==> config.mk <==
export PLATFORM = asap7
export DESIGN_NAME = sram_port_arbiter
export DESIGN_NICKNAME = d
export VERILOG_FILES = /design/src/rtl/sram_port_arbiter.sv
export SDC_FILE = /design/constraint.sdc
export NUM_CORES = 1
export LEC_CHECK = 0
export BUFFER_PORTS_ARGS = -buffer_cell BUFx2_ASAP7_75t_R
export CORE_AREA = 1.2 1.2 14.4 14.6
export CORNER = TC
export CTS_CLUSTER_SIZE = 28
export DETAILED_ROUTE_END_ITERATION = 12
export DIE_AREA = 0 0 15.6 15.8
export PLACE_DENSITY = 0.76
export SETUP_SLACK_MARGIN = 2.0
export SLEW_MARGIN = 20
export SYNTH_ARGS = -nofsm -noshare
export SYNTH_HDL_FRONTEND = slang
export SYNTH_SLANG_ARGS = --single-unit
==> constraint.sdc <==
# times in ps, capacitances in fF
create_clock -name clock -period 240 [get_ports clock]
set_input_delay 0 -clock clock [delete_from_list [all_inputs] [get_ports clock]]
set_output_delay 0 -clock clock [all_outputs]
set_load 3 [all_outputs]
==> src/rtl/sram_port_arbiter.sv <==
// Two-port round-robin arbiter in front of a single-port 1-cycle-read SRAM, with registered per-port read responses.
// Optional grant/conflict performance counters are enabled by defining SRAM_ARB_PERF_CNT_EN.
module sram_port_arbiter #(
    parameter int DATA_W     = 32,
    parameter int ADDR_W     = 10,
    parameter int STARVE_MAX = 4
) (
    input  logic                  clock,
    input  logic                  reset,
    input  logic [1:0]            req_valid,
    output logic [1:0]            req_ready,
    input  logic [1:0]            req_we,
    input  logic [2*ADDR_W-1:0]   req_addr,
    input  logic [2*DATA_W-1:0]   req_wdata,
    output logic [1:0]            rsp_valid,
    input  logic [1:0]            rsp_ready,
    output logic [2*DATA_W-1:0]   rsp_rdata,
    output logic                  sram_cen_n,
    output logic                  sram_wen_n,
    output logic [ADDR_W-1:0]     sram_a,
    output logic [DATA_W-1:0]     sram_d,
    input  logic [DATA_W-1:0]     sram_q
`ifdef SRAM_ARB_PERF_CNT_EN
    ,
    output logic [15:0]           perf_grant0,
    output logic [15:0]           perf_grant1,
    output logic [15:0]           perf_conflict
`endif
);

    localparam int CNT_W = $clog2(STARVE_MAX + 1);
    localparam logic [CNT_W-1:0] STARVE_LIM = CNT_W'(STARVE_MAX);

    logic                r_rr_ptr;
    logic [CNT_W-1:0]    r_starve [2];
    logic                r_pend_vld;
    logic                r_pend_port;
    logic [1:0]          r_rsp_valid;
    logic [DATA_W-1:0]   r_rsp_rdata [2];
    logic [ADDR_W-1:0]   r_last_a;
    logic [DATA_W-1:0]   r_last_d;

    logic [1:0]          w_inflight;
    logic [1:0]          w_elig;
    logic                w_grant;
    logic                w_win;
    logic                w_sel_we;
    logic [ADDR_W-1:0]   w_sel_addr;
    logic [DATA_W-1:0]   w_sel_wdata;

    // A read blocks its port until the response slot has been drained.
    always_comb begin
        w_inflight = {r_pend_vld & r_pend_port, r_pend_vld & ~r_pend_port};
        w_elig     = '0;
        for (int p = 0; p < 2; p++) begin
            w_elig[p] = reset & req_valid[p]
                        & (req_we[p] | (~r_rsp_valid[p] & ~w_inflight[p]));
        end
    end

    always_comb begin
        w_grant = |w_elig;
        w_win   = 1'b0;
        case (w_elig)
            2'b01: w_win = 1'b0;
            2'b10: w_win = 1'b1;
            2'b11: begin
                if (r_starve[0] == STARVE_LIM && r_starve[1] != STARVE_LIM)
                    w_win = 1'b0;
                else if (r_starve[1] == STARVE_LIM && r_starve[0] != STARVE_LIM)
                    w_win = 1'b1;
                else
                    w_win = r_rr_ptr;
            end
            default: w_win = 1'b0;
        endcase
    end

    always_comb begin
        w_sel_we    = w_win ? req_we[1] : req_we[0];
        w_sel_addr  = w_win ? req_addr[2*ADDR_W-1:ADDR_W]   : req_addr[ADDR_W-1:0];
        w_sel_wdata = w_win ? req_wdata[2*DATA_W-1:DATA_W]  : req_wdata[DATA_W-1:0];
        req_ready   = w_grant ? (w_win ? 2'b10 : 2'b01) : 2'b00;
        sram_cen_n  = ~w_grant;
        sram_wen_n  = w_grant ? ~w_sel_we : 1'b1;
        sram_a      = '0;
        sram_d      = '0;
        if (reset) begin
            sram_a = w_grant ? w_sel_addr  : r_last_a;
            sram_d = w_grant ? w_sel_wdata : r_last_d;
        end
    end

    always_ff @(posedge clock) begin
        if (!reset) begin
            r_rr_ptr       <= 1'b0;
            r_starve[0]    <= '0;
            r_starve[1]    <= '0;
            r_pend_vld     <= 1'b0;
            r_pend_port    <= 1'b0;
            r_rsp_valid    <= '0;
            r_rsp_rdata[0] <= '0;
            r_rsp_rdata[1] <= '0;
            r_last_a       <= '0;
            r_last_d       <= '0;
        end else begin
            if (w_grant) begin
                r_rr_ptr <= ~w_win;
                r_last_a <= w_sel_addr;
                r_last_d <= w_sel_wdata;
            end
            r_pend_vld  <= w_grant & ~w_sel_we;
            r_pend_port <= w_win;
            for (int p = 0; p < 2; p++) begin
                if (!req_valid[p] || (w_grant && w_win == 1'(p)))
                    r_starve[p] <= '0;
                else if (w_elig[p] && r_starve[p] != STARVE_LIM)
                    r_starve[p] <= r_starve[p] + 1'b1;

                // sram_q is only meaningful the cycle after a read issue.
                if (r_pend_vld && r_pend_port == 1'(p)) begin
                    r_rsp_valid[p] <= 1'b1;
                    r_rsp_rdata[p] <= sram_q;
                end else if (rsp_ready[p]) begin
                    r_rsp_valid[p] <= 1'b0;
                end
            end
        end
    end

    assign rsp_valid = r_rsp_valid;
    assign rsp_rdata = {r_rsp_rdata[1], r_rsp_rdata[0]};

`ifdef SRAM_ARB_PERF_CNT_EN
    logic [15:0] r_perf_g0;
    logic [15:0] r_perf_g1;
    logic [15:0] r_perf_conf;

    always_ff @(posedge clock) begin
        if (!reset) begin
            r_perf_g0   <= '0;
            r_perf_g1   <= '0;
            r_perf_conf <= '0;
        end else begin
            if (w_grant && !w_win && r_perf_g0 != 16'hFFFF)
                r_perf_g0 <= r_perf_g0 + 16'd1;
            if (w_grant && w_win && r_perf_g1 != 16'hFFFF)
                r_perf_g1 <= r_perf_g1 + 16'd1;
            if (w_elig == 2'b11 && r_perf_conf != 16'hFFFF)
                r_perf_conf <= r_perf_conf + 16'd1;
        end
    end

    assign perf_grant0   = r_perf_g0;
    assign perf_grant1   = r_perf_g1;
    assign perf_conflict = r_perf_conf;
`endif

endmodule
==> flow_summary.yaml, run 1 <==
outcome:
  status: "complete, but fails checks"
  failed_checks: "hold timing, setup timing"
critical_path:
  path_cells: "AND2x4 > OA211x2 > AO21x1 > AO21x2 > BUFx6f > OA221x2 > BUFx3"
  r2r_cells: 7
  critPathCaptureType: "primary output"
  worstPathArrival_ps: 375
  cpMaxStageDelayCell: "DFFHQNx1"
  required_ps: 240
  cp_top_family: "compound AO/OA/AOI/OAI gates"
  critPathBufInv: 2
  r2r-end: "r_pend_vld$_SDFF_PN0_"
  r2r-start: "r_starve[0][1]$_SDFFCE_PN0P_"
  setup.worst_path.start_class: "register"
  critical_path_class: "reg -> out"
  max_stage_delay_ps: 56
  crit_fanout: 13
  reg2reg_slack_ps: -38
clock_network:
  cts_made_buffers: 17
  cts_root_buf: "BUFx4"
  path_clk_slew_ps: 16
  clkLatencyLatePin_ps: 83
  clk_path_buf_depth: 2
  cts_num_sinks: 117
  htree_levels: 4
  cts_tree: "done"
timing:
  grt_setup_unrepaired: "true"
  fin_setup_tns_ps: -7022
  skew_ps: 5.86
  worst_pin_slew_ps: 159
  drv_slew: 0
  fmax_ghz: 2.66
  setup_violations: 97
  period_share: 1.56
  hold_viol_final: 24
  holdWs_ps: -14.2
  finalCriticalPeriod_ps: 375
  maxSlewHeadroom: 0.503
  timing.final.ws_setup_ps: -135
global_routing:
  track_usage: 0.106
  overflow: 0
  grt_max_degree: 74
  grt_pass1_vias: 6966
  grt_pass1_wl_mm: 3.37
synthesis:
  syn-num-nets: 678
  synth.ff_latch_count: 117
  postSynth.asyncResetShare: 0
  ys_warn_count: 1
  ys_seq_area_frac: 0.446
  synthDominantCellAreaShare: 0.446
  synth_ff_type: "DFFHQNx1"
  synth_area_leaders: "DFFHQNx1 (45%), OA221x2 (13%), OA211x2 (11%)"
  synthCells: 554
  syn_area_per_cell_um2: 0.138
  synth_top_area_cell: "DFFHQNx1"
  syn-cell-area_um2: 76.5
  yosysUniqueCellTypes: 25
hold_path:
  hold_depth: 4
  min_to: "r_last_a[2]$_DFF_P_"
  hold_class: "in -> reg"
  hold_start: "req_addr[12]"
die:
  num_rows: 49
  start_util: 0.441
  core_area_um2: 174
  ios: 236
  die_area_um2: 246
  die_h_um: 15.8
  die_w_um: 15.6
detailed_routing:
  vias: 8712
  wl_m3_mm: 1.60
  wl_m2_um: 805
  drtIter0Drc: 169
  dr.pass1.iters: 4
  drc: 0
  wl_m4_um: 275
  via_per_inst: 6.57
  wl_per_cell_um: 2.30
  detail-route-antenna-nets: 0
  wl_mm: 3.05
layout:
  num-fill-cells: 665
  num_antenna_cells: 0
  num-nets-final: 1340
  multi_input_area_um2: 32.8
  regArea_um2: 34.1
  final_layout_size_suffix_gt1_frac: 0.698
  syn2layout_area_growth_pct: 75.5
  final_cell_area_um2: 134
placed_design:
  io_buffers: 235
  place_hpwl_mm: 1.38
  pre_cts_ws_ps: -34.6
  gp_congestion: 0.564
  placed_cell_area_um2: 95.8
pwr:
  leakage_nw: 127
  p_per_area_nw_per_um2: 15200
  max-vdd-ir-drop_uv: 7190
  finalPower_mw: 2.04
flow_run:
  maxCapViolCount: 0
[placed cells by master, fill, tap and decap left out, types with 8 or more instances in the layout]
cell type  instances
AND2x2             8
AO21x1            81
NAND2x1           37
INVx1            119
DFFHQNx1         117
BUFx10            20
OA211x2           70
BUFx6f            11
OA221x2           42
BUFx3             72
BUFx2            601
[cell usage after synthesis, drive strengths merged, types with 2 or more instances]
library cell,instances
DFFHQN,117
AO211,2
BUF,45
AND4,3
OA211,70
AND3,4
AO21,82
OAI21,5
AND2,9
OA221,42
NOR2,2
OA21,5
NAND2,39
AO221,2
OR2,2
INV,122
[where the power goes]
part | switching, mW | internal [mW] | leakage, nW
Clock | 0.269 | 0.557 | 9.97
Sequential | 0.0220 | 0.656 | 26.3
Combinational | 0.248 | 0.285 | 91.1
Total | 0.539 | 1.50 | 127
[final cells by class]
type,count,area share
Clock buffer,28,0.0468
Clock inverter,4,0.00271
Inverter,122,0.0402
Multi-Input combinational cell,270,0.244
Sequential cell,117,0.254
Tap cell,98,0.0213
Timing Repair Buffer,688,0.391
[worst register-to-register path, stage by stage, from the launching register on]
cell      delay [ps]
DFFHQNx1          56
AND2x4            27
OA211x2           38
AO21x1            27
AO21x2            38
BUFx6f            31
INVx2             19
OA211x2           28
[worst max path at each step]
stage	start	end	slack [ps]	cells after the start
finish	r_starve[0][1]$_SDFFCE_PN0P_	sram_d[30]	-135	7
global route	r_starve[0][1]$_SDFFCE_PN0P_	sram_d[28]	-142	7
CTS	r_starve[0][1]$_SDFFCE_PN0P_	sram_d[15]	-120	7
detailed placement	r_starve[0][2]$_SDFFCE_PN0P_	sram_d[15]	-35	7
global placement	r_starve[0][2]$_SDFFCE_PN0P_	sram_d[15]	-32	7
floorplan	r_starve[0][0]$_SDFFCE_PN0P_	r_last_d[10]$_DFF_P_	-36	7
[per-layer routing]
layer | vias up | part of all wire | GRT usage
M3 | 751 | 0.53 | 0.227
M6 | 2 | 0 | 0
M5 | 2 | 0.12 | 0.0515
M2 | 4459 | 0.26 | 0.199
M4 | 284 | 0.090 | 0.0391
M1 | 3214 | - | -
M7 | - | 0.00033 | 0
[what timing repair did]
item	4_1_cts	5_1_grt
hold buffers	185	222
endpoints found under the setup margin	91	104
cloned	2	1
pin swaps	3	7
resized for setup	51	9
setup buffers	4	3
endpoints found under the hold margin	115	63
[registers in the layout (all words and copies together), names as in the netlist]
name         flops
r_last_d        32
r_rsp_rdata     64
r_last_a        10
rsp_valid        2
r_pend_port      1
r_pend_vld       1
r_rr_ptr         1
r_starve         6
[through the flow]
step,hold slack (ps),instances,util
2_1_floorplan,13.2,554,-
3_3_place_gp,30.8,878,0.552
3_5_place_dp,30.4,878,0.552
4_1_cts,-49.2,1101,0.676
5_1_grt,-17.3,1327,0.774
6_report,-14.2,1327,0.774
[cells by family (layout without fill, tap and decap cells)]
group                  Yosys count  count (layout)  synth area share
and+or+nand+nor                 61              61            0.0714
AOI/OAI and AO/OA              209             209             0.355
buffers and inverters          167             842             0.127
DFF                            117             117             0.446
No activity file was read; power rests on OpenSTA's default activity.
==> inputs of run 2 (changes only) <==
--- a/config.mk
+++ b/config.mk
@@ -6,11 +6,13 @@
 export NUM_CORES = 1
 export LEC_CHECK = 0
 export BUFFER_PORTS_ARGS = -buffer_cell BUFx2_ASAP7_75t_R
+export CAP_MARGIN = 20
 export CORE_AREA = 1.2 1.2 14.4 14.6
 export CORNER = TC
 export CTS_CLUSTER_SIZE = 28
 export DETAILED_ROUTE_END_ITERATION = 12
 export DIE_AREA = 0 0 15.6 15.8
+export GPL_TIMING_DRIVEN = 0
 export PLACE_DENSITY = 0.76
 export SETUP_SLACK_MARGIN = 2.0
 export SLEW_MARGIN = 20
==> flow_summary.yaml, run 2 (synthesis gave the netlist of run 1 again) <==
layout:
  final_layout_size_suffix_gt1_frac: 0.709
  num-fill-cells: 665
  final_cell_area_um2: 138
  num-nets-final: 1378
  layout_commonest_cell: "BUFx2"
  num_antenna_cells: 0
  top_regs: "r_rsp_rdata (64), r_last_d (32), r_last_a (10)"
  top_register: "r_rsp_rdata"
  layout_common_cells: "BUFx2 (634), INVx1 (117), DFFHQNx1 (117)"
  syn2layout_area_growth_pct: 80.7
  largest_register_ffs: 64
clock_network:
  cts_tree: "done"
  cts_root_buf: "BUFx4"
  clk_path_buf_depth: 2
  cts_made_buffers: 17
  htree_levels: 4
  clkLatencyLatePin_ps: 82
  path_clk_slew_ps: 15
  cts_num_sinks: 117
timing:
  drv_slew: 0
  worst_pin_slew_ps: 65.2
  holdWs_ps: -13.1
  fmax_ghz: 2.57
  finalCriticalPeriod_ps: 389
  maxSlewHeadroom: 0.796
  hold_viol_final: 19
  skew_ps: 5.15
  timing.final.ws_setup_ps: -149
  period_share: 1.62
  grt_setup_unrepaired: "true"
  fin_setup_tns_ps: -8839
  setup_violations: 97
die:
  core_area_um2: 174
  die_h_um: 15.8
  die_area_um2: 246
  start_util: 0.441
  die_w_um: 15.6
  num_rows: 49
  ios: 236
hold_path:
  hold_depth: 4
  hold_class: "in -> reg"
  hold_start: "req_wdata[43]"
detailed_routing:
  drc: 0
  wl_mm: 3.22
  vias: 8941
  detail-route-antenna-nets: 0
  dr.pass1.iters: 4
  wl_per_cell_um: 2.36
  drtIter0Drc: 167
  via_per_inst: 6.55
placed_design:
  gp_congestion: 0.555
  placed_cell_area_um2: 96.6
  place_hpwl_mm: 1.51
  io_buffers: 235
pwr:
  finalPower_mw: 2.02
  max-vdd-ir-drop_uv: 7450
  p_per_area_nw_per_um2: 14600
  leakage_nw: 133
critical_path:
  critPathBufInv: 3
  crit_fanout: 10
  max_stage_delay_ps: 71
  critical_path_class: "reg -> out"
  r2r-start: "r_starve[1][0]$_SDFFCE_PN0P_"
  required_ps: 240
  startpoint: "r_starve[1][0]$_SDFFCE_PN0P_"
  cp_common_cell: "AO21x1"
  cp_top_family: "compound AO/OA/AOI/OAI gates"
  path_depth: 8
  worstPathArrival_ps: 389
  r2r_cells: 7
  cpMaxStageDelayCell: "DFFHQNx1"
  critPathCaptureType: "primary output"
  setup.worst_path.start_class: "register"
  path_cells: "NAND2x1 > OA211x2 > AO21x1 > AO21x1 > BUFx6f > BUFx12f > OA221x2 > BUFx3"
global_routing:
  grt_pass1_vias: 7230
  track_usage: 0.113
  grt_pass1_wl_mm: 3.51
  grt_max_degree: 17
  overflow: 0
outcome:
  failed_checks: "hold timing, setup timing"
  status: "complete, but fails checks"
flow_run:
  maxCapViolCount: 0
run 2: cell count changes in the layout (fill, tap and decap cells not counted), moves of 2 or more:
cell,previous run,this run
BUFx2,601,634
BUFx6f,11,23
BUFx3,72,63
BUFx12f,2,6
INVx1,119,117
run 2: report_power, final:
| part | internal (mW) | switching (mW) | leakage [nW] |
|---|---|---|---|
| Combinational | 0.308 | 0.259 | 97.8 |
| Sequential | 0.657 | 0.0219 | 26.3 |
| Clock | 0.524 | 0.251 | 9.21 |
run 2: layout make-up:
type	count	area [um2]	area share
plain buffers	45	5.31	0.0384
clock buffers	29	6.04	0.0436
clock inverters	2	0.146	0.00105
inverters	122	5.47	0.0395
multi-input cells	270	32.9	0.238
flip-flops and latches	117	34.1	0.247
well taps	98	2.86	0.0207
repair buffers	681	51.5	0.372
run 2: worst min-delay path, cell delays in order:
cell and delay, ps:
BUFx2 14, BUFx2 16, BUFx2 17, OA221x2 20
run 2: worst paths after layout:
kind | endpoint | slack [ps]
hold reg to reg | r_rsp_rdata[0][56]$_DFFE_PP_ | 82
setup reg to reg | r_last_d[5]$_DFF_P_ | -52
hold / removal | r_last_d[11]$_DFF_P_ | -13
setup / recovery | sram_d[8] | -149
run 2: routing by layer:
metal,up-vias,GRT usage,routed length (um)
M6,2,0,0
M4,304,0.0371,276
M5,2,0.0557,372
M7,-,0,3
M3,757,0.243,1700
M1,3289,-,-
M2,4587,0.213,862
run 2: stage by stage:
stage / instances / setup slack, ps / hold WS, ps / util
after floorplan: 554 / -35.9 / 13.2 / -
after global placement: 887 / -59.9 / 32.0 / 0.557
after detailed placement: 887 / -60.0 / 31.4 / 0.557
after CTS: 1129 / -137 / -49.7 / 0.694
after global routing: 1364 / -157 / -16.2 / 0.797
final: 1364 / -149 / -13.1 / 0.797
run 2: repair_timing:
action                                  4_1_cts  5_1_grt
gates resized for setup                      80       19
endpoints found under the setup margin      113      126
setup buffers                                20        8
endpoints found under the hold margin       115       59
hold buffers                                189      229
cloned                                        2        0
pin swaps                                     9        8
==> inputs of run 3 (changes only) <==
--- a/config.mk
+++ b/config.mk
@@ -5,13 +5,13 @@
 export SDC_FILE = /design/constraint.sdc
 export NUM_CORES = 1
 export LEC_CHECK = 0
-export BUFFER_PORTS_ARGS = -buffer_cell BUFx2_ASAP7_75t_R
 export CAP_MARGIN = 20
-export CORE_AREA = 1.2 1.2 14.4 14.6
+export CORE_AREA = 1.2 1.2 12.9 13.1
 export CORNER = TC
 export CTS_CLUSTER_SIZE = 28
 export DETAILED_ROUTE_END_ITERATION = 12
-export DIE_AREA = 0 0 15.6 15.8
+export DIE_AREA = 0 0 14.1 14.3
+export DONT_BUFFER_PORTS = 1
 export GPL_TIMING_DRIVEN = 0
 export PLACE_DENSITY = 0.76
 export SETUP_SLACK_MARGIN = 2.0
==> flow_summary.yaml, run 3 (synthesis gave the netlist of run 1 again) <==
outcome:
  status: "complete, but fails checks"
  failed_checks: "hold timing, setup timing"
detailed_routing:
  wl_mm: 2.52
  drtIter0Drc: 111
  vias: 7240
  detail-route-antenna-nets: 0
  via_per_inst: 7.14
  drc: 0
  wl_per_cell_um: 2.49
  dr.pass1.iters: 5
clock_network:
  cts_made_buffers: 17
  clkLatencyLatePin_ps: 82
  path_clk_slew_ps: 14
  cts_tree: "done"
  htree_levels: 4
  cts_root_buf: "BUFx4"
  clk_path_buf_depth: 2
  cts_num_sinks: 117
placed_design:
  place_hpwl_mm: 1.36
  gp_congestion: 0.573
  io_buffers: 0
critical_path:
  cpMaxStageDelayCell: "DFFHQNx1"
  max_stage_delay_ps: 55
  r2r-end: "r_last_d[12]$_DFF_P_"
  r2r-start: "r_starve[0][0]$_SDFFCE_PN0P_"
  path_cells: "AND2x4 > OA211x2 > AO21x1 > AO21x2 > BUFx6f > BUFx12f > OA221x2"
  critPathCaptureType: "primary output"
  r2r_cells: 7
  crit_fanout: 10
  critical_path_class: "reg -> out"
  worstPathArrival_ps: 357
  reg2reg_slack_ps: -44
  required_ps: 240
  setup.worst_path.start_class: "register"
hold_path:
  hold_start: "req_wdata[5]"
  hold_class: "in -> reg"
  hold_depth: 2
  min_to: "r_last_d[5]$_DFF_P_"
layout:
  syn2layout_area_growth_pct: 46.4
  layout_common_cells: "BUFx2 (341), INVx1 (117), DFFHQNx1 (117)"
  num-nets-final: 1039
  largest_register_ffs: 64
  top_register: "r_rsp_rdata"
  num-fill-cells: 453
  final_util: 0.831
  num_antenna_cells: 0
  top_regs: "r_rsp_rdata (64), r_last_d (32), r_last_a (10)"
  final_layout_size_suffix_gt1_frac: 0.601
  layout_commonest_cell: "BUFx2"
global_routing:
  grt_pass1_wl_mm: 3.04
  overflow: 0
  grt_max_degree: 17
  track_usage: 0.119
  grt_pass1_vias: 5894
die:
  ios: 236
  die_w_um: 14.1
  die_area_um2: 202
  core_area_um2: 135
  start_util: 0.568
  die_h_um: 14.3
  num_rows: 43
timing:
  holdWs_ps: -39.0
  drv_slew: 0
  worst_pin_slew_ps: 60.4
  fmax_ghz: 2.80
  timing.final.ws_setup_ps: -117
  grt_setup_unrepaired: "true"
  skew_ps: 4.61
  finalCriticalPeriod_ps: 357
  fin_setup_tns_ps: -6998
  hold_viol_final: 45
  maxSlewHeadroom: 0.811
  setup_violations: 97
  period_share: 1.49
flow_run:
  maxCapViolCount: 0
pwr:
  max-vdd-ir-drop_uv: 8790
  p_per_area_nw_per_um2: 16500
  leakage_nw: 104
-- run 3: cell types whose count changed in the layout (fill, tap and decap cells not counted), sizes merged --
cell,change
BUF,-339
NAND2,+1
-- run 3: power by group --
part	total, mW	leakage, nW	switching [mW]	internal, mW
combinational	0.420	68.8	0.217	0.203
sequential	0.677	26.3	0.0202	0.657
clock	0.752	8.94	0.244	0.508
-- run 3: worst max path at each step --
stage	endpoint	startpoint	slack, ps	cells after the start
final	sram_d[28]	r_starve[0][0]$_SDFFCE_PN0P_	-117	7
after global routing	sram_d[28]	r_starve[0][0]$_SDFFCE_PN0P_	-126	7
after CTS	sram_d[3]	r_starve[0][0]$_SDFFCE_PN0P_	-116	7
after detailed placement	r_last_d[10]$_DFF_P_	r_starve[0][0]$_SDFFCE_PN0P_	-61	6
after global placement	r_last_d[5]$_DFF_P_	r_starve[0][0]$_SDFFCE_PN0P_	-57	6
after floorplan	r_last_d[10]$_DFF_P_	r_starve[0][0]$_SDFFCE_PN0P_	-36	7
-- run 3: stage by stage --
| stage | instances | setup slack, ps | total power, mW | area, um2 | hold slack (ps) |
|---|---|---|---|---|---|
| 4_1_cts | 835 | -116 | 1.77 | 98.6 | -58.2 |
| 6_report | 1014 | -117 | 1.85 | 112 | -39.0 |
| 5_1_grt | 1014 | -126 | 1.88 | 112 | -44.1 |
| 2_1_floorplan | 554 | -35.9 | 0.950 | 76.6 | 13.2 |
| 3_3_place_gp | 640 | -56.9 | 0.976 | 79.2 | 13.7 |
| 3_5_place_dp | 640 | -60.7 | 0.980 | 79.2 | 14.0 |
-- run 3: worst max-delay path: cells and delay by family (launching register included) --
family	cells	cell delay [ps]
AOI/OAI and AO/OA	4	142
buffers and inverters	2	46
and+or+nand+nor	1	27
DFF	1	55
-- run 3: per-layer routing --
metal | GRT usage | wire length (um)
M2 | 0.229 | 716
M4 | 0.0535 | 302
M6 | 0 | 0
M7 | 0 | 0
M3 | 0.244 | 1330
M5 | 0.0534 | 174
-- run 3: area by class of cell --
cell class,instances,area [um2],area share
Buffer,44,4.83,0.0431
Clock inverter,2,0.146,0.00130
Multi-Input combinational cell,271,33.0,0.294
Clock buffer,30,5.92,0.0528
Timing Repair Buffer,342,26.1,0.233
Tap cell,86,2.51,0.0224
Inverter,122,5.51,0.0492
Sequential cell,117,34.1,0.304
-- run 3: what timing repair did --
item / in CTS / in global routing
hold endpoints to repair: 116 / 115
resized for setup: 41 / 10
endpoints found under the setup margin: 113 / 113
pin swaps: 10 / 10
hold buffers: 140 / 170
gates cloned: 6 / 2
setup buffers: 17 / 10
